===== config.mk =====
export PLATFORM = ihp-sg13g2
export DESIGN_NAME = execute_flag_shadow_stack_flat
export DESIGN_NICKNAME = d
export VERILOG_FILES = /design/src/rtl/execute_flag_shadow_stack_pkg.sv /design/src/rtl/execute_flag_shadow_stack_if.sv /design/src/rtl/execute_flag_shadow_stack_lifo.sv /design/src/rtl/execute_flag_shadow_stack.sv /design/src/flat_wrapper.sv
export SDC_FILE = /design/constraint.sdc
export NUM_CORES = 1
export LEC_CHECK = 0
export BUFFER_PORTS_ARGS = -buffer_cell sg13g2_buf_2
export CORE_ASPECT_RATIO = 0.75
export CORE_MARGIN = 30
export CORE_UTILIZATION = 56
export CTS_CLUSTER_SIZE = 6
export DETAILED_ROUTE_END_ITERATION = 10
export PLACE_DENSITY = 0.81
export SKIP_LAST_GASP = 1
export SYNTH_ARGS = -nofsm -noshare
export SYNTH_HDL_FRONTEND = slang
export SYNTH_SLANG_ARGS = --single-unit
export TNS_END_PERCENT = 10

===== constraint.sdc =====
create_clock -name iCLOCK -period 1.7 [get_ports iCLOCK]
set_clock_uncertainty 0.15 [all_clocks]
set_input_delay 0.51 -clock iCLOCK [delete_from_list [all_inputs] [get_ports iCLOCK]]
set_output_delay 0.51 -clock iCLOCK [all_outputs]
set_load 0.02 [all_outputs]

===== src/rtl/execute_flag_shadow_stack_pkg.sv =====
// Shared definitions for the execute-stage flag shadow stack: flag bit layout,
// flag word type, restore FSM encoding and the save-value bypass helper.
package execute_flag_pkg;

    localparam int ZF_BIT = 0;
    localparam int PF_BIT = 1;
    localparam int CF_BIT = 2;
    localparam int OF_BIT = 3;
    localparam int SF_BIT = 4;

    typedef logic [4:0] flag_t;

    typedef enum logic {
        IDLE = 1'b0,
        PEND = 1'b1
    } fsm_state_t;

    localparam flag_t FLAG_RESET = 5'h00;

    // A flag update committing at the same edge as the save must win over the stale word.
    function automatic flag_t flag_select(input flag_t cur, input flag_t nxt, input logic nxt_valid);
        flag_t sel;
        if (nxt_valid) begin
            sel = nxt;
        end else begin
            sel = cur;
        end
        return sel;
    endfunction

endpackage


===== src/rtl/execute_flag_shadow_stack_if.sv =====
// Control/data bundle between the exception sequencer / flag register (master)
// and the flag shadow stack (slave).
interface execute_flag_shadow_stack_if #(
    parameter int P_DEPTH   = 4,
    parameter int P_DEPTH_W = $clog2(P_DEPTH) + 1
);
    import execute_flag_pkg::*;

    logic                 iCTRL_HOLD;
    flag_t                iFLAG;
    flag_t                iFLAG_NEXT;
    logic                 iFLAG_NEXT_VALID;
    logic                 iSAVE_REQ;
    logic                 iRESTORE_REQ;
    logic                 iFLAGR_BUSY;
    logic                 oRESTORE_READY;
    flag_t                oPFLAGR;
    logic                 oPFLAGR_VALID;
    logic [P_DEPTH_W-1:0] oDEPTH;
    logic                 oOVERFLOW;
    logic                 oUNDERFLOW;

    modport master (
        output iCTRL_HOLD, iFLAG, iFLAG_NEXT, iFLAG_NEXT_VALID,
               iSAVE_REQ, iRESTORE_REQ, iFLAGR_BUSY,
        input  oRESTORE_READY, oPFLAGR, oPFLAGR_VALID, oDEPTH, oOVERFLOW, oUNDERFLOW
    );

    modport slave (
        input  iCTRL_HOLD, iFLAG, iFLAG_NEXT, iFLAG_NEXT_VALID,
               iSAVE_REQ, iRESTORE_REQ, iFLAGR_BUSY,
        output oRESTORE_READY, oPFLAGR, oPFLAGR_VALID, oDEPTH, oOVERFLOW, oUNDERFLOW
    );

endinterface


===== src/rtl/execute_flag_shadow_stack_lifo.sv =====
// Parameterised flag-word LIFO with push, pop and simultaneous replace-top.
// The caller gates push/pop; a push while full without a pop is ignored here.
module execute_flag_lifo
    import execute_flag_pkg::*;
#(
    parameter int P_DEPTH   = 4,
    parameter int P_DEPTH_W = $clog2(P_DEPTH) + 1
) (
    input  logic                 clk,
    input  logic                 rst_n,
    input  logic                 srst,
    input  logic                 push,
    input  logic                 pop,
    input  flag_t                wdata,
    output flag_t                rdata,
    output logic                 full,
    output logic                 empty,
    output logic [P_DEPTH_W-1:0] count
);

    localparam int IDX_W = P_DEPTH_W - 1;

    flag_t                mem_q [P_DEPTH];
    flag_t                mem_d [P_DEPTH];
    logic [P_DEPTH_W-1:0] count_q;
    logic [P_DEPTH_W-1:0] count_d;
    logic [IDX_W-1:0]     top_idx_s;
    logic [IDX_W-1:0]     wr_idx_s;
    logic [P_DEPTH_W-1:0] top_cnt_s;

    assign top_cnt_s = count_q - {{(P_DEPTH_W-1){1'b0}}, 1'b1};
    assign top_idx_s = top_cnt_s[IDX_W-1:0];
    assign wr_idx_s  = count_q[IDX_W-1:0];
    assign full      = (count_q == P_DEPTH_W'(P_DEPTH));
    assign empty     = (count_q == {P_DEPTH_W{1'b0}});
    assign rdata     = mem_q[top_idx_s];
    assign count     = count_q;

    // Next-state: replace-top on push+pop keeps depth, otherwise plain push or pop.
    always_comb begin
        mem_d   = mem_q;
        count_d = count_q;
        if (srst) begin
            for (int i = 0; i < P_DEPTH; i++) begin
                mem_d[i] = FLAG_RESET;
            end
            count_d = {P_DEPTH_W{1'b0}};
        end else if (push && pop && !empty) begin
            mem_d[top_idx_s] = wdata;
        end else if (push && !full) begin
            mem_d[wr_idx_s] = wdata;
            count_d         = count_q + {{(P_DEPTH_W-1){1'b0}}, 1'b1};
        end else if (pop && !empty) begin
            count_d = top_cnt_s;
        end else begin
            count_d = count_q;
        end
    end

    // Storage and occupancy registers.
    always_ff @(posedge clk or negedge rst_n) begin
        if (!rst_n) begin
            for (int i = 0; i < P_DEPTH; i++) begin
                mem_q[i] <= FLAG_RESET;
            end
            count_q <= {P_DEPTH_W{1'b0}};
        end else begin
            mem_q   <= mem_d;
            count_q <= count_d;
        end
    end

endmodule


===== src/rtl/execute_flag_shadow_stack.sv =====
// Execute-stage flag shadow stack: saves flags on trap entry and drives the
// restored word with a one-cycle strobe into the flag register on return.
module execute_flag_shadow_stack
    import execute_flag_pkg::*;
#(
    parameter int P_DEPTH   = 4,
    parameter int P_DEPTH_W = $clog2(P_DEPTH) + 1
) (
    input  logic                          iCLOCK,
    input  logic                          inRESET,
    input  logic                          iRESET_SYNC,
    execute_flag_shadow_stack_if.slave    bus
);

    fsm_state_t           state_q, state_d;
    flag_t                pflagr_q, pflagr_d;
    logic                 valid_q, valid_d;
    logic                 ovf_q, ovf_d;
    logic                 unf_q, unf_d;

    flag_t                save_val_s;
    flag_t                top_s;
    logic                 full_s, empty_s;
    logic [P_DEPTH_W-1:0] depth_s;
    logic                 active_s, restore_try_s, pop_s, push_s;

    assign save_val_s    = flag_select(bus.iFLAG, bus.iFLAG_NEXT, bus.iFLAG_NEXT_VALID);
    assign active_s      = !bus.iCTRL_HOLD && !iRESET_SYNC;
    assign restore_try_s = active_s && bus.iRESTORE_REQ && (state_q == IDLE);
    assign pop_s         = restore_try_s && !empty_s;
    // A pop frees the top slot in the same cycle, so a save while full becomes a replace.
    assign push_s        = active_s && bus.iSAVE_REQ && (!full_s || pop_s);

    execute_flag_lifo #(
        .P_DEPTH   (P_DEPTH),
        .P_DEPTH_W (P_DEPTH_W)
    ) u_lifo (
        .clk   (iCLOCK),
        .rst_n (inRESET),
        .srst  (iRESET_SYNC),
        .push  (push_s),
        .pop   (pop_s),
        .wdata (save_val_s),
        .rdata (top_s),
        .full  (full_s),
        .empty (empty_s),
        .count (depth_s)
    );

    // Restore FSM, output holding register, strobe and sticky error next-state.
    always_comb begin
        state_d  = state_q;
        pflagr_d = pflagr_q;
        valid_d  = 1'b0;
        ovf_d    = ovf_q || (active_s && bus.iSAVE_REQ && full_s && !pop_s);
        unf_d    = unf_q || (restore_try_s && empty_s);
        if (iRESET_SYNC) begin
            state_d  = IDLE;
            pflagr_d = FLAG_RESET;
            valid_d  = 1'b0;
            ovf_d    = 1'b0;
            unf_d    = 1'b0;
        end else begin
            case (state_q)
                IDLE: begin
                    if (pop_s) begin
                        pflagr_d = top_s;
                        if (bus.iFLAGR_BUSY) begin
                            state_d = PEND;
                        end else begin
                            valid_d = 1'b1;
                        end
                    end else begin
                        state_d = IDLE;
                    end
                end
                PEND: begin
                    if (active_s && !bus.iFLAGR_BUSY) begin
                        valid_d = 1'b1;
                        state_d = IDLE;
                    end else begin
                        state_d = PEND;
                    end
                end
                default: begin
                    state_d = IDLE;
                end
            endcase
        end
    end

    // Single register stage for FSM and all registered outputs.
    always_ff @(posedge iCLOCK or negedge inRESET) begin
        if (!inRESET) begin
            state_q  <= IDLE;
            pflagr_q <= FLAG_RESET;
            valid_q  <= 1'b0;
            ovf_q    <= 1'b0;
            unf_q    <= 1'b0;
        end else begin
            state_q  <= state_d;
            pflagr_q <= pflagr_d;
            valid_q  <= valid_d;
            ovf_q    <= ovf_d;
            unf_q    <= unf_d;
        end
    end

    assign bus.oRESTORE_READY = (state_q == IDLE);
    assign bus.oPFLAGR        = pflagr_q;
    assign bus.oPFLAGR_VALID  = valid_q;
    assign bus.oDEPTH         = depth_s;
    assign bus.oOVERFLOW      = ovf_q;
    assign bus.oUNDERFLOW     = unf_q;

endmodule


===== src/flat_wrapper.sv =====
// flat-port wrapper written by rule: the top's interface ports become plain ports
module execute_flag_shadow_stack_flat import execute_flag_pkg::*;
#(
    parameter int P_DEPTH   = 4,
    parameter int P_DEPTH_W = $clog2(P_DEPTH) + 1
)
  (iCLOCK, inRESET, iRESET_SYNC, bus_iCTRL_HOLD, bus_iFLAG, bus_iFLAG_NEXT, bus_iFLAG_NEXT_VALID, bus_iSAVE_REQ, bus_iRESTORE_REQ, bus_iFLAGR_BUSY, bus_oRESTORE_READY, bus_oPFLAGR, bus_oPFLAGR_VALID, bus_oDEPTH, bus_oOVERFLOW, bus_oUNDERFLOW);
  execute_flag_shadow_stack_if #(.P_DEPTH(P_DEPTH), .P_DEPTH_W(P_DEPTH_W)) bus_i ();
  input  logic iCLOCK;
  input  logic inRESET;
  input  logic iRESET_SYNC;
  input wire logic [$bits(bus_i.iCTRL_HOLD)-1:0] bus_iCTRL_HOLD;
  input wire logic [$bits(bus_i.iFLAG)-1:0] bus_iFLAG;
  input wire logic [$bits(bus_i.iFLAG_NEXT)-1:0] bus_iFLAG_NEXT;
  input wire logic [$bits(bus_i.iFLAG_NEXT_VALID)-1:0] bus_iFLAG_NEXT_VALID;
  input wire logic [$bits(bus_i.iSAVE_REQ)-1:0] bus_iSAVE_REQ;
  input wire logic [$bits(bus_i.iRESTORE_REQ)-1:0] bus_iRESTORE_REQ;
  input wire logic [$bits(bus_i.iFLAGR_BUSY)-1:0] bus_iFLAGR_BUSY;
  output wire logic [$bits(bus_i.oRESTORE_READY)-1:0] bus_oRESTORE_READY;
  output wire logic [$bits(bus_i.oPFLAGR)-1:0] bus_oPFLAGR;
  output wire logic [$bits(bus_i.oPFLAGR_VALID)-1:0] bus_oPFLAGR_VALID;
  output wire logic [$bits(bus_i.oDEPTH)-1:0] bus_oDEPTH;
  output wire logic [$bits(bus_i.oOVERFLOW)-1:0] bus_oOVERFLOW;
  output wire logic [$bits(bus_i.oUNDERFLOW)-1:0] bus_oUNDERFLOW;
  assign bus_i.iCTRL_HOLD = bus_iCTRL_HOLD;
  assign bus_i.iFLAG = bus_iFLAG;
  assign bus_i.iFLAG_NEXT = bus_iFLAG_NEXT;
  assign bus_i.iFLAG_NEXT_VALID = bus_iFLAG_NEXT_VALID;
  assign bus_i.iSAVE_REQ = bus_iSAVE_REQ;
  assign bus_i.iRESTORE_REQ = bus_iRESTORE_REQ;
  assign bus_i.iFLAGR_BUSY = bus_iFLAGR_BUSY;
  assign bus_oRESTORE_READY = bus_i.oRESTORE_READY;
  assign bus_oPFLAGR = bus_i.oPFLAGR;
  assign bus_oPFLAGR_VALID = bus_i.oPFLAGR_VALID;
  assign bus_oDEPTH = bus_i.oDEPTH;
  assign bus_oOVERFLOW = bus_i.oOVERFLOW;
  assign bus_oUNDERFLOW = bus_i.oUNDERFLOW;
  execute_flag_shadow_stack #(.P_DEPTH(P_DEPTH), .P_DEPTH_W(P_DEPTH_W)) u_core (.iCLOCK(iCLOCK), .inRESET(inRESET), .iRESET_SYNC(iRESET_SYNC), .bus(bus_i));
endmodule

* Yosys cells after proc, flatten, opt, wreduce, memory -nomap -nowiden *
Index checks and enable logic that the tools add are counted.
W data, S select, Z words.

word-level totals
  flip-flop bits (word level) = 32
  bits of input ports = 18
  word-level logic and storage cells = 85

operators by class
  add/sub/neg operators = 2
  order comparisons = 4
  eq/ne operators = 3
  multiplexer cells = 32
  bitwise logic cells = 3
  reduce and logical (&&, ||, !) cells = 31

operators with widths
  kind                   number
  $mux W20               3
  $bwmux W20             2
  $mux W5                8
  $demux W5 S2           2
  $logic_and A1 B1 Y1    16
  $mux W3                4
  $bmux W5 S2            1
  $mux W1                10
  $ge A3 B3 Y1 const B   2
  $logic_not A1 Y1       6
  $lt A3 B1 Y1 const B   2
  $not A2 Y3             2
  $reduce_bool A3 Y1     2
  $ne A2 B2 Y1 const B   2
  $pmux W1 S2            2
  $reduce_and A2 Y1      2
  $add A3 B1 Y3 const B  1
  $eq A3 B3 Y1 const B   1
  $logic_not A3 Y1       1
  $logic_or A1 B1 Y1     3
  $sub A3 B1 Y3 const B  1
  $reduce_bool A2 Y1     1
  $not A1 Y1             1

* Depth between registers and ports, before layout *
Gate-level depths: netlist of the first run.

  depth in word-level cells = 11
  mapped depth = 6

* Cells and area by module *
A second synthesis of the first run with hierarchy kept.

unflattened totals
  cell total of the unflattened synthesis = 205
  area total of the unflattened synthesis = 3556.2 µm²

modules (own cells, without submodules)
  module                     times used  cells an instance  area an instance (µm²)  sequential area each (µm²)
  execute_flag_lifo          1           150                2647.2                  1126.7
  execute_flag_shadow_stack  1           55                 909.0                   440.9

* Least setup slack after synthesis of the first run *
Ideal clock, no wire load.

  path type = input -> register
  start = in iRESET_SYNC
  end = reg u_core.u_lifo.mem_q[5] in the netlist's numbering
  setup time = 127 ps
  arrival time = 1199 ps
  required time = 1423 ps
  slack = 224 ps
  stages = 6
  path buffers = 1
  cells stage by stage = buf_8 > nor2_2 > nand2_2 > nor4_2 > nand2_1 > o21ai_1

on the way
  longest elaborated chain between the ends = 11
  elaborated cells between the ends (all ways) = 14
  classes of those cells = mux: 2; reduce/logical: 12

RTL lines
  what                              RTL line                              RTL
  start, declared                   flat_wrapper.sv:11                    input logic iRESET_SYNC;
  $logic_not A1 Y1                  execute_flag_shadow_stack.sv:28       assign active_s = !bus.iCTRL_HOLD && !iRESET_SYNC;
  $logic_and A1 B1 Y1               execute_flag_shadow_stack.sv:28
  $logic_and A1 B1 Y1 (2 in a row)  execute_flag_shadow_stack.sv:29       assign restore_try_s = active_s && bus.iRESTORE_REQ && (state_q == IDLE);
  $logic_and A1 B1 Y1               execute_flag_shadow_stack.sv:30       assign pop_s = restore_try_s && !empty_s;
  $logic_or A1 B1 Y1                execute_flag_shadow_stack.sv:32       assign push_s = active_s && bus.iSAVE_REQ && (!full_s || pop_s);
  $logic_and A1 B1 Y1               execute_flag_shadow_stack.sv:32
  $logic_and A1 B1 Y1 (2 in a row)  execute_flag_shadow_stack_lifo.sv:48  end else if (push && pop && !empty) begin
  $mux W20                          execute_flag_shadow_stack_lifo.sv:48
  $mux W20                          execute_flag_shadow_stack_lifo.sv:43  if (srst) begin
  end signal, assigned              execute_flag_shadow_stack_lifo.sv:68  mem_q <= mem_d;
  end, declared                     execute_flag_shadow_stack_lifo.sv:23  flag_t mem_q [P_DEPTH];

Several ways; a longest one is shown, not always the timed one.
A chain may end at the register's enable or synchronous reset.

* Worst setup path in the final report of the first run *
  start = in bus_iRESTORE_REQ
  end = reg u_core.pflagr_q[3] (netlist: u_core.bus.oPFLAGR[3])

on the way
  longest elaborated chain between the ends = 5

RTL lines
  what                              RTL line                          RTL
  start, declared                   flat_wrapper.sv:17                input wire logic [$bits(bus_i.iRESTORE_REQ)-1:0] bus_iRESTORE_REQ;
  $logic_and A1 B1 Y1 (2 in a row)  execute_flag_shadow_stack.sv:29
  $logic_and A1 B1 Y1               execute_flag_shadow_stack.sv:30
  $reduce_bool A2 Y1 (no line)      -
  $reduce_and A2 Y1 (no line)       -
  end signal, assigned              execute_flag_shadow_stack.sv:102  pflagr_q <= pflagr_d;
  end, declared                     execute_flag_shadow_stack.sv:16   flag_t pflagr_q, pflagr_d;

Every way passes these cells.

==> results of run 1 <==
-- worst paths after layout --
path / cells past startpoint / endpoint / start / slack [ns]
worst max-delay path: 7 / u_core.bus.oPFLAGR[3] / bus_iRESTORE_REQ / 0.27
worst min-delay path: 2 / u_core.bus.oOVERFLOW / u_core.bus.oOVERFLOW / 0.14
worst max register to register: 6 / u_core.bus.oPFLAGR[3] / u_core.state_q / 0.36
worst min register to register: 2 / u_core.bus.oOVERFLOW / u_core.bus.oOVERFLOW / 0.14
min in group asynchronous: 1 / u_core.state_q / inRESET / 0.32
max in group asynchronous: 3 / u_core.bus.oPFLAGR[1] / inRESET / 0.69
-- state kept, by name (all words and copies together) (netlist names) --
signal	flops
u_core.u_lifo.mem_q	20
u_core.bus.oPFLAGR_VALID	1
u_core.bus.oOVERFLOW	1
u_core.bus.oUNDERFLOW	1
u_core.state_q	1
u_core.bus.oPFLAGR	5
u_core.u_lifo.count	3
-- worst register-to-register path: cells and delay by family (launching register included) --
| family | cells | stage delay (ns) |
|---|---|---|
| and+or+nand+nor | 3 | 0.49 |
| DFF | 1 | 0.21 |
| AOI/OAI and AO/OA | 1 | 0.04 |
| buffers and inverters | 2 | 0.31 |
-- cell usage in the layout, fill, tap and decap left out, types with 2 or more instances in the layout --
cell and n:
a21oi_1 14, a21oi_2 2, buf_1 18, buf_2 36, buf_4 9, dfrbpq_1 32, inv_1 6, mux2_1 5
mux4_1 5, nand2_1 30, nand2b_1 10, nand3_1 4, nand4_1 3, nor2_1 16, nor2b_1 9, nor3_1 14
nor4_1 5, nor4_2 2, o21ai_1 14
-- routing by layer --
metal	wire [um]	share of wire	track usage
Metal2	3170	0.53	0.116
Metal3	2730	0.45	0.0760
Metal4	110	0.018	0
Metal5	0	0	0
-- per-stage QoR --
step	worst slack, ns	power [uW]	std cells
after CTS	0.293	1690	239
after global routing	0.165	1750	239
after detailed placement	0.0580	1330	230
final	0.268	1690	239
after global placement	0.121	1330	230
after floorplan	0.224	1250	188
-- area by class of cell --
cell class                      count  area [sq um]  area share
Timing Repair Buffer               54           457       0.126
Multi-Input combinational cell    138          1430       0.395
Sequential cell                    32          1570       0.434
Clock buffer                        9           131      0.0361
Inverter                            6          32.7     0.00903
-- logic make-up (layout without fill, tap and decap cells) --
| group | count (synthesis) | count (layout) | synth area share |
|---|---|---|---|
| flip-flops | 32 | 32 | 0.497 |
| multiplexers | 10 | 10 | 0.0891 |
| AND/OR/NAND/NOR | 95 | 95 | 0.260 |
| buffers and inverters | 18 | 69 | 0.0511 |
| AO/OA/AOI/OAI | 32 | 32 | 0.0983 |
| XOR/XNOR | 1 | 1 | 0.00460 |
-- where the power goes --
| group | switching [uW] | total, uW | internal (uW) |
|---|---|---|---|
| Sequential | 17.6 | 1070 | 1050 |
| Clock | 176 | 369 | 193 |
| Combinational | 126 | 245 | 119 |
| Total | 320 | 1690 | 1370 |
==> impl_results.md, run 1 <==
* Clock latency at the later pin of the worst-skew pair at 0.22 ns
* Setup violations, final at 0
* Post-cts sizing count at 0
* Mapped cell area at 3160 sq um
* Starting Density at 0.569
* Final TNS setup at 0 ns
* Prevailing post-synth register cell: dfrbpq_1
* Leak at 0.135 uW
* Nets@finish at 259
* WP data required at 1.64 ns
* CP max stage cell: nor4_1
* DRT Pass-1 Iters at 4
* CTS tree: built
* Clk sinks at 32
* Crit path largest cell delay at 0.22 ns
* P&R area growth vs syn at 14.5%
* Synth Net Count at 206
* Crit. End Element: register
* TritonCTS buffer count at 9
* Core Rows at 17
* Critical path class: in2reg
* Placement-stage cell area at 3490 sq um
* Worst rel slew slack at 0.905
* Gr usage total at 0.0468
* Iter 0 DRT Violations at 105
* I/O pin count at 30
* Final WL at 6010 um
* Yosys top cell area share at 0.497
* H-tree levels at 3
* Min Clock Period, post-route at 1.43 ns
* Worst slew pin tran at 0.237 ns
* Number of global-route vias before repair at 1537
* Family with the most delay on the worst path: simple AND/OR/NAND/NOR gates
* Number of fill cells in the layout at 294
* CP arrival at 1.37 ns
* Antenna Cells at 0
* Leading area contributor after synthesis: dfrbpq_1
* Seq cells post-synth at 32
* Buffer and inverter count on the worst path at 3
* Most used cell, CP: buf_1
* Syn Inst Count at 188
* Die area at 18300 sq um
* Grt ovf at 0
* Clock transition at the registers of the reported paths at 0.04 ns
* RePlAce Congestion at 0.491
* Worst min path class: reg2reg
* Largest cells by area after synthesis: dfrbpq_1 50%, nand2_1 6.9%, mux4_1 6.0%, a21oi_1 4.0%, nor3_1 4.0%
* Share of cells above drive strength 1 at 0.213
* Hold Buf Count CTS at 0
* Slew Limit Fails at 0
* DR vias/cell at 6.19
* Avg Cell Area, Syn at 16.8 sq um
* Final-report hold violation count at 0
* Largest net degree at the start of global routing at 9
* Vias at 1479
* Root Buffer: buf_4
* DP HPWL at 4730 um
* WL per Instance at 25.1 um
* Register area share after synthesis at 0.497
* Biggest fanout along the worst timing path at 6
* Max-fanout violation count at 0
* Synth top cells by count: 32 x dfrbpq_1, 30 x nand2_1, 16 x nor2_1
* Hold Slack at 0.143 ns
* Die Ht at 125 um
* P per Cell Area at 466 nW/um^2
* CP cell instances: buf_2 > nand2b_1 > nor4_1 > buf_1 > buf_1 > nand2_1 > o21ai_1
* Worst setup SP type: input port
* Distinct cells, synth at 24
* Core area at 5550 sq um
* # Max-Cap Violations at 0
* Synth Warn # at 1
* CTS max path bufs at 2
* Most numerous cell in the Yosys netlist: dfrbpq_1
* DRC at 0
* Worst vdd ir at 2700 uV
* Initial antenna violation count at 0
* Peak Freq at 699 MHz
* Buffers on Ports at 29
* Final ANT Viol Nets at 0
* DIE WIDTH at 147 um
* Post-CTS Repair Setup Buffers at 0
* Post-route cell area at 3620 sq um
* Tapcells at 0
* Final core occ at 0.651
* First-pass GRT wire length at 9550 um
* Status: complete, no violations
* RSZ-0062 raised after global routing: no
* Final Cycle Share at 0.842
No activity file was read; power rests on OpenSTA's default activity.
==> inputs of run 2 (changes only) <==
==> constraint.sdc (replaced) <==
create_clock -name iCLOCK -period 1.34 [get_ports iCLOCK]
set_clock_uncertainty 0.15 [all_clocks]
set_input_delay 0.402 -clock iCLOCK [delete_from_list [all_inputs] [get_ports iCLOCK]]
set_output_delay 0.402 -clock iCLOCK [all_outputs]
set_load 0.02 [all_outputs]
==> impl_results.md, run 2 (same netlist as run 1, synthesis figures left out) <==
* Slew Limit Fails at 0 (unchanged)
* Largest net degree at the start of global routing at 9 (unchanged)
* Vias at 1528 (+3.3%)
* Min Clock Period, post-route at 1.26 ns
* Biggest fanout along the worst timing path at 7 (+1)
* Reg-to-Reg End: u_core.u_lifo.mem_q[5]
* Gr busiest metal: Metal2
* Gr usage total at 0.0515 (+0.00468)
* Worst rel slew slack at 0.903 (-0.00233)
* Worst r2r path cells at 7 (+1)
* Depth of the worst hold-timing path at 2 (unchanged)
* Crit. End Element: register
* # Max-Cap Violations at 0 (unchanged)
* Die Ht at 125 um (unchanged)
* Final WL at 6580 um (+9.5%)
* Final core occ at 0.681 (+0.0297)
* Seq pwr share at 0.629 (-0.007)
* Peak Freq at 791 MHz
* H-tree levels at 3 (unchanged)
* Number of global-route vias before repair at 1637 (+6.5%)
* Grt ovf at 0 (unchanged)
* Clock latency at the later pin of the worst-skew pair at 0.23 ns (about the same)
* Comb pwr share at 0.156 (+0.011)
* Clk pwr share at 0.216 (-0.003)
* Tapcells at 0 (unchanged)
* I/O pin count at 30 (unchanged)
* Nets@finish at 277 (+6.9%)
* First-pass GRT wire length at 10400 um (+8.8%)
* Clock transition at the registers of the reported paths at 0.04 ns (about the same)
* Clk sinks at 32 (unchanged)
* DRC at 0 (unchanged)
* Number of fill cells in the layout at 273 (-7.1%)
* Share of cells above drive strength 1 at 0.210 (-0.00327)
* Final TNS setup at 0 ns (unchanged)
* Starting Density at 0.569 (unchanged)
* Worst setup SP type: input port
* Routing usage on Metal3 at 0.0898 (+0.0137)
* Worst R2R Setup Slack at 0.11 ns (-0.25 ns)
* HP Start: u_core.bus.oPFLAGR[4]
* Worst r2r src: u_core.state_q
* Cell Int Power at 1750 uW (+28%)
* Root Buffer: buf_4
* Final Cycle Share at 0.944
* Buffers on Ports at 29 (unchanged)
* Switching pwr at 414 uW (+30%)
* Die area at 18300 sq um (unchanged)
* Register bank with the most flops: u_core.u_lifo.mem_q
* Most frequent cells in the layout: 37 x buf_2, 33 x buf_1, 32 x dfrbpq_1, 30 x nand2_1, 16 x nor2_1
* DP HPWL at 5270 um (+11%)
* Max-fanout violation count at 0 (unchanged)
* Worst min path class: reg2reg
* CTS max path bufs at 2 (unchanged)
* GR Util Metal2 at 0.119 (+0.00369)
* Post-CTS Repair Setup Buffers at 0 (unchanged)
* DR vias/cell at 5.95 (-3.9%)
* Leak at 0.131 uW (-3.3%)
* Sw frac at 0.192 (+0.00209)
* Most common cell after layout, fill and taps aside: buf_2
* RSZ-0062 raised after global routing: yes
* Core area at 5550 sq um (unchanged)
* Core Rows at 17 (unchanged)
* WL per Instance at 25.6 um (+1.9%)
* WP data required at 1.28 ns (-0.36 ns)
* TritonCTS buffer count at 9 (unchanged)
* Hold Slack at 0.148 ns (+0.00514 ns)
* Iter 0 DRT Violations at 130 (+24%)
* DIE WIDTH at 147 um (unchanged)
* Hold endpoint: u_core.bus.oPFLAGR[4]
* Setup violations, final at 0 (unchanged)
* Initial antenna violation count at 0 (unchanged)
* P&R area growth vs syn at 19.8%
* Final ANT Viol Nets at 0 (unchanged)
* Max reg flops at 20 (unchanged)
* Critical path class: in2reg
* CP arrival at 1.20 ns (-0.17 ns)
* RePlAce Congestion at 0.492 (+0.12%)
* DRT Pass-1 Iters at 4 (unchanged)
* Antenna Cells at 0 (unchanged)
* Worst slew pin tran at 0.243 ns (+0.00583 ns)
* Placed cells at 248 (+7.8%)
* Status: complete, no violations
* P per Cell Area at 572 nW/um^2 (+23%)
* Total power at 2160 uW (+28%)
* Metal4 Use GR at 0 (unchanged)
* CTS tree: built
* Worst vdd ir at 4040 uV (+50%)
* Post-Layout Cell Count at 257 (+7.5%)
* Final-report hold violation count at 0 (unchanged)
==> run 2: through the flow <==
| step | instance area (sq um) | setup slack, ns |
|---|---|---|
| after floorplan | 3160 | -0.00853 |
| after global placement | 3650 | -0.0880 |
| after detailed placement | 3650 | -0.145 |
| after CTS | 3780 | 0.0587 |
| after global routing | 3780 | -0.00383 |
| final | 3780 | 0.0756 |
==> run 2: critical path, stage by stage <==
cell and delay (ns):
buf_2 0.06, nor2b_1 0.17, nand4_1 0.18, a21oi_2 0.14
buf_8 0.11, nor2_1 0.05, nor3_1 0.10
==> run 2: cell type report <==
class,count,area [sq um],share of cell area
multi-input combinational,138,1430,0.378
inverter,6,32.7,0.00864
clock buffer,9,131,0.0345
sequential,32,1570,0.415
timing repair buffer,72,622,0.165
==> run 2: power by group through the flow <==
stage	registers, uW	logic (uW)	clock network [uW]
6_report	1360	336	467
5_1_grt	1360	366	520
4_1_cts	1360	335	477
3_5_place_dp	1370	332	0
3_3_place_gp	1370	326	0
2_1_floorplan	1380	216	0
==> run 2: repair_timing <==
action                                 CTS  global route
endpoints found under the hold margin    0             0
setup endpoints to repair                0             2
hold buffers                             0             0
resized for setup                        0             1
==> run 2: routing by layer <==
layer / wire length [um] / vias up
Metal1: - / 821
Metal2: 3310 / 676
Metal3: 3090 / 27
Metal4: 132 / 4
Metal5: 45 / -
==> run 2: worst max path at each step <==
stage	slack, ns	end	depth (start not counted)	startpoint
2_1_floorplan	-0.009	u_core.u_lifo.mem_q[17]	5	bus_iRESTORE_REQ
3_3_place_gp	-0.09	u_core.u_lifo.count[1]	6	bus_iRESTORE_REQ
3_5_place_dp	-0.15	u_core.u_lifo.mem_q[1]	7	bus_iRESTORE_REQ
4_1_cts	0.06	bus_oDEPTH[0]	2	u_core.u_lifo.count[0]
5_1_grt	-0.004	u_core.bus.oPFLAGR_VALID	5	u_core.state_q
6_report	0.08	u_core.u_lifo.mem_q[1]	7	bus_iRESTORE_REQ
==> inputs of run 3 (changes only) <==
--- a/config.mk
+++ b/config.mk
@@ -12,8 +12,8 @@
 export CTS_CLUSTER_SIZE = 6
 export DETAILED_ROUTE_END_ITERATION = 10
 export PLACE_DENSITY = 0.81
+export REMOVE_ABC_BUFFERS = 1
 export SKIP_LAST_GASP = 1
 export SYNTH_ARGS = -nofsm -noshare
 export SYNTH_HDL_FRONTEND = slang
 export SYNTH_SLANG_ARGS = --single-unit
-export TNS_END_PERCENT = 10
==> impl_results.md, run 3 (same netlist as run 1, synthesis figures left out) <==
* Share of cells above drive strength 1 at 0.262 (+0.0518)
* DIE WIDTH at 147 um (unchanged)
* DR vias/cell at 6.07 (+2.1%)
* Max reg flops at 20 (unchanged)
* Final ANT Viol Nets at 0 (unchanged)
* Critical path startpoint: u_core.u_lifo.count[0]
* Nets@finish at 272 (-1.8%)
* Total power at 2160 uW (-0.20%)
* Buffer and inverter count on the worst path at 3 (+1)
* Iter 0 DRT Violations at 84 (-35%)
* Metal2 Routed Length at 3170 um (-4.3%)
* Setup violations, final at 0 (unchanged)
* CP max stage cell: dfrbpq_2
* Die Ht at 125 um (unchanged)
* Largest net degree at the start of global routing at 9 (unchanged)
* WL Metal4 at 159 um (+20%)
* Min Clock Period, post-route at 1.31 ns (+0.0496 ns)
* Family with the most delay on the worst path: buffers and inverters
* Crit path largest cell delay at 0.21 ns (+0.03 ns)
* Critical path class: reg2out
* Leak at 0.128 uW (-2.3%)
* TritonCTS buffer count at 9 (unchanged)
* Worst min path class: reg2reg
* Final WS setup at 0.0261 ns (-0.0496 ns)
* Worst setup SP type: register
* Worst r2r src: u_core.u_lifo.count[1]
* Hold Buf Count CTS at 0 (unchanged)
* Worst R2R Setup Slack at 0.07 ns (-0.04 ns)
* Peak Freq at 761 MHz (-3.8%)
* CP arrival at 0.76 ns (-0.44 ns)
* Post-route cell area at 3780 sq um (about the same)
* I/O pin count at 30 (unchanged)
* Setup crit end: bus_oDEPTH[0]
* Die area at 18300 sq um (unchanged)
* Reg-to-Reg End: u_core.u_lifo.mem_q[0]
* Starting Density at 0.569 (unchanged)
* WL Metal3 at 3020 um (-2.1%)
* P per Cell Area at 571 nW/um^2 (-0.10%)
* DRC at 0 (unchanged)
* Tapcells at 0 (unchanged)
* Most used cell, CP: buf_2
* Status: complete, no violations
* Slew Limit Fails at 0 (unchanged)
* Core Rows at 17 (unchanged)
* Placement-stage cell area at 3630 sq um (-0.65%)
* RePlAce Congestion at 0.504 (+2.5%)
* Post-Layout Cell Count at 252 (-1.9%)
* Core area at 5550 sq um (unchanged)
* Final Cycle Share at 0.981 (+0.0370)
* WP data required at 0.79 ns (-0.49 ns)
* Max-fanout violation count at 0 (unchanged)
* Antenna Cells at 0 (unchanged)
* Clock latency at the later pin of the worst-skew pair at 0.22 ns (about the same)
* Clk sinks at 32 (unchanged)
* WL per Instance at 25.2 um (-1.5%)
* Worst vdd ir at 4010 uV (-0.64%)
* Most frequent cells in the layout: 44 x buf_2, 30 x nand2_1, 30 x dfrbpq_1, 20 x buf_1, 16 x nor2_1
* # Max-Cap Violations at 0 (unchanged)
* Crit. End Element: output pin
* Initial antenna violation count at 0 (unchanged)
* Worst r2r path cells at 6 (-1)
* CP cell instances: buf_2 > buf_4 > buf_2
* CTS tree: built
* RSZ-0062 raised after global routing: yes
* Worst path depth at 3 (-4)
* Vias at 1529 (+0.065%)
* Worst rel slew slack at 0.906 (+0.00270)
* Worst slew pin tran at 0.236 ns (-0.00677 ns)
* Placed cells at 243 (-2.0%)
* DP HPWL at 5010 um (-4.9%)
* Final WL at 6350 um (-3.4%)
* H-tree levels at 3 (unchanged)
* CTS max path bufs at 2 (unchanged)
* Buffers on Ports at 29 (unchanged)
* Root Buffer: buf_4
* P&R area growth vs syn at 19.7% (about the same)
* Most common cell after layout, fill and taps aside: buf_2
* Number of global-route vias before repair at 1561 (-4.6%)
* Biggest fanout along the worst timing path at 6 (-1)
* DRT Pass-1 Iters at 4 (unchanged)
* Setup WS pre-CTS at -0.154 ns (-0.00827 ns)
* Final-report hold violation count at 0 (unchanged)
* Register bank with the most flops: u_core.u_lifo.mem_q
* First-pass GRT wire length at 10000 um (-3.7%)
* Grt ovf at 0 (unchanged)
* Clock transition at the registers of the reported paths at 0.04 ns (about the same)
* Gr usage total at 0.0496 (-0.00188)
[run 3: changes by cell type in the layout (fill, tap and decap cells not counted)]
cell,previous run,this run
dfrbpq_2,0,2
buf_1,33,20
nor2b_2,0,1
nand2b_1,10,9
buf_4,9,10
buf_2,37,44
nor2b_1,9,8
dfrbpq_1,32,30
nand2b_2,0,1
[run 3: area by class of cell]
| class | count | area (sq um) |
|---|---|---|
| Multi-Input combinational cell | 138 | 1440 |
| Fill cell | 286 | 1770 |
| Inverter | 6 | 32.7 |
| Sequential cell | 32 | 1570 |
| Timing Repair Buffer | 67 | 606 |
| Clock buffer | 9 | 131 |
[run 3: worst min-delay path: stages (launching register included)]
cell and delay (ns):
dfrbpq_1 0.18, a21oi_1 0.05, nor2_1 0.03
[run 3: timing repair]
item | in CTS | in global routing
endpoints found under the hold margin | 0 | 0
setup buffers | 0 | 0
gates resized for setup | 2 | 5
endpoints found under the setup margin | 1 | 8
[run 3: worst min path at each step]
stage,cells after the start,start,end
global route,2,bus_iFLAGR_BUSY,u_core.bus.oPFLAGR_VALID
finish,2,u_core.bus.oUNDERFLOW,u_core.bus.oUNDERFLOW
global placement,2,u_core.bus.oUNDERFLOW,u_core.bus.oUNDERFLOW
CTS,2,u_core.bus.oUNDERFLOW,u_core.bus.oUNDERFLOW
detailed placement,2,u_core.bus.oUNDERFLOW,u_core.bus.oUNDERFLOW
floorplan,2,u_core.u_lifo.mem_q[12],u_core.u_lifo.mem_q[12]
[run 3: power breakdown]
part	internal (uW)	switching, uW
Clock	245	214
Sequential	1340	20.0
Combinational	170	169
[run 3: per-stage QoR]
step	TNS, ns	hold slack (ns)	utilization
after global placement	-2.19	0.132	0.653
after global routing	-0.0365	0.155	0.680
after CTS	0	0.140	0.677
after detailed placement	-2.77	0.130	0.653
after floorplan	-2.41	0.126	-
final	0	0.134	0.680
[run 3: layer usage]
metal / part of all wire / track usage
Metal2: 0.50 / 0.119
Metal3: 0.48 / 0.0831
Metal4: 0.025 / 0
Metal5: 0 / 0
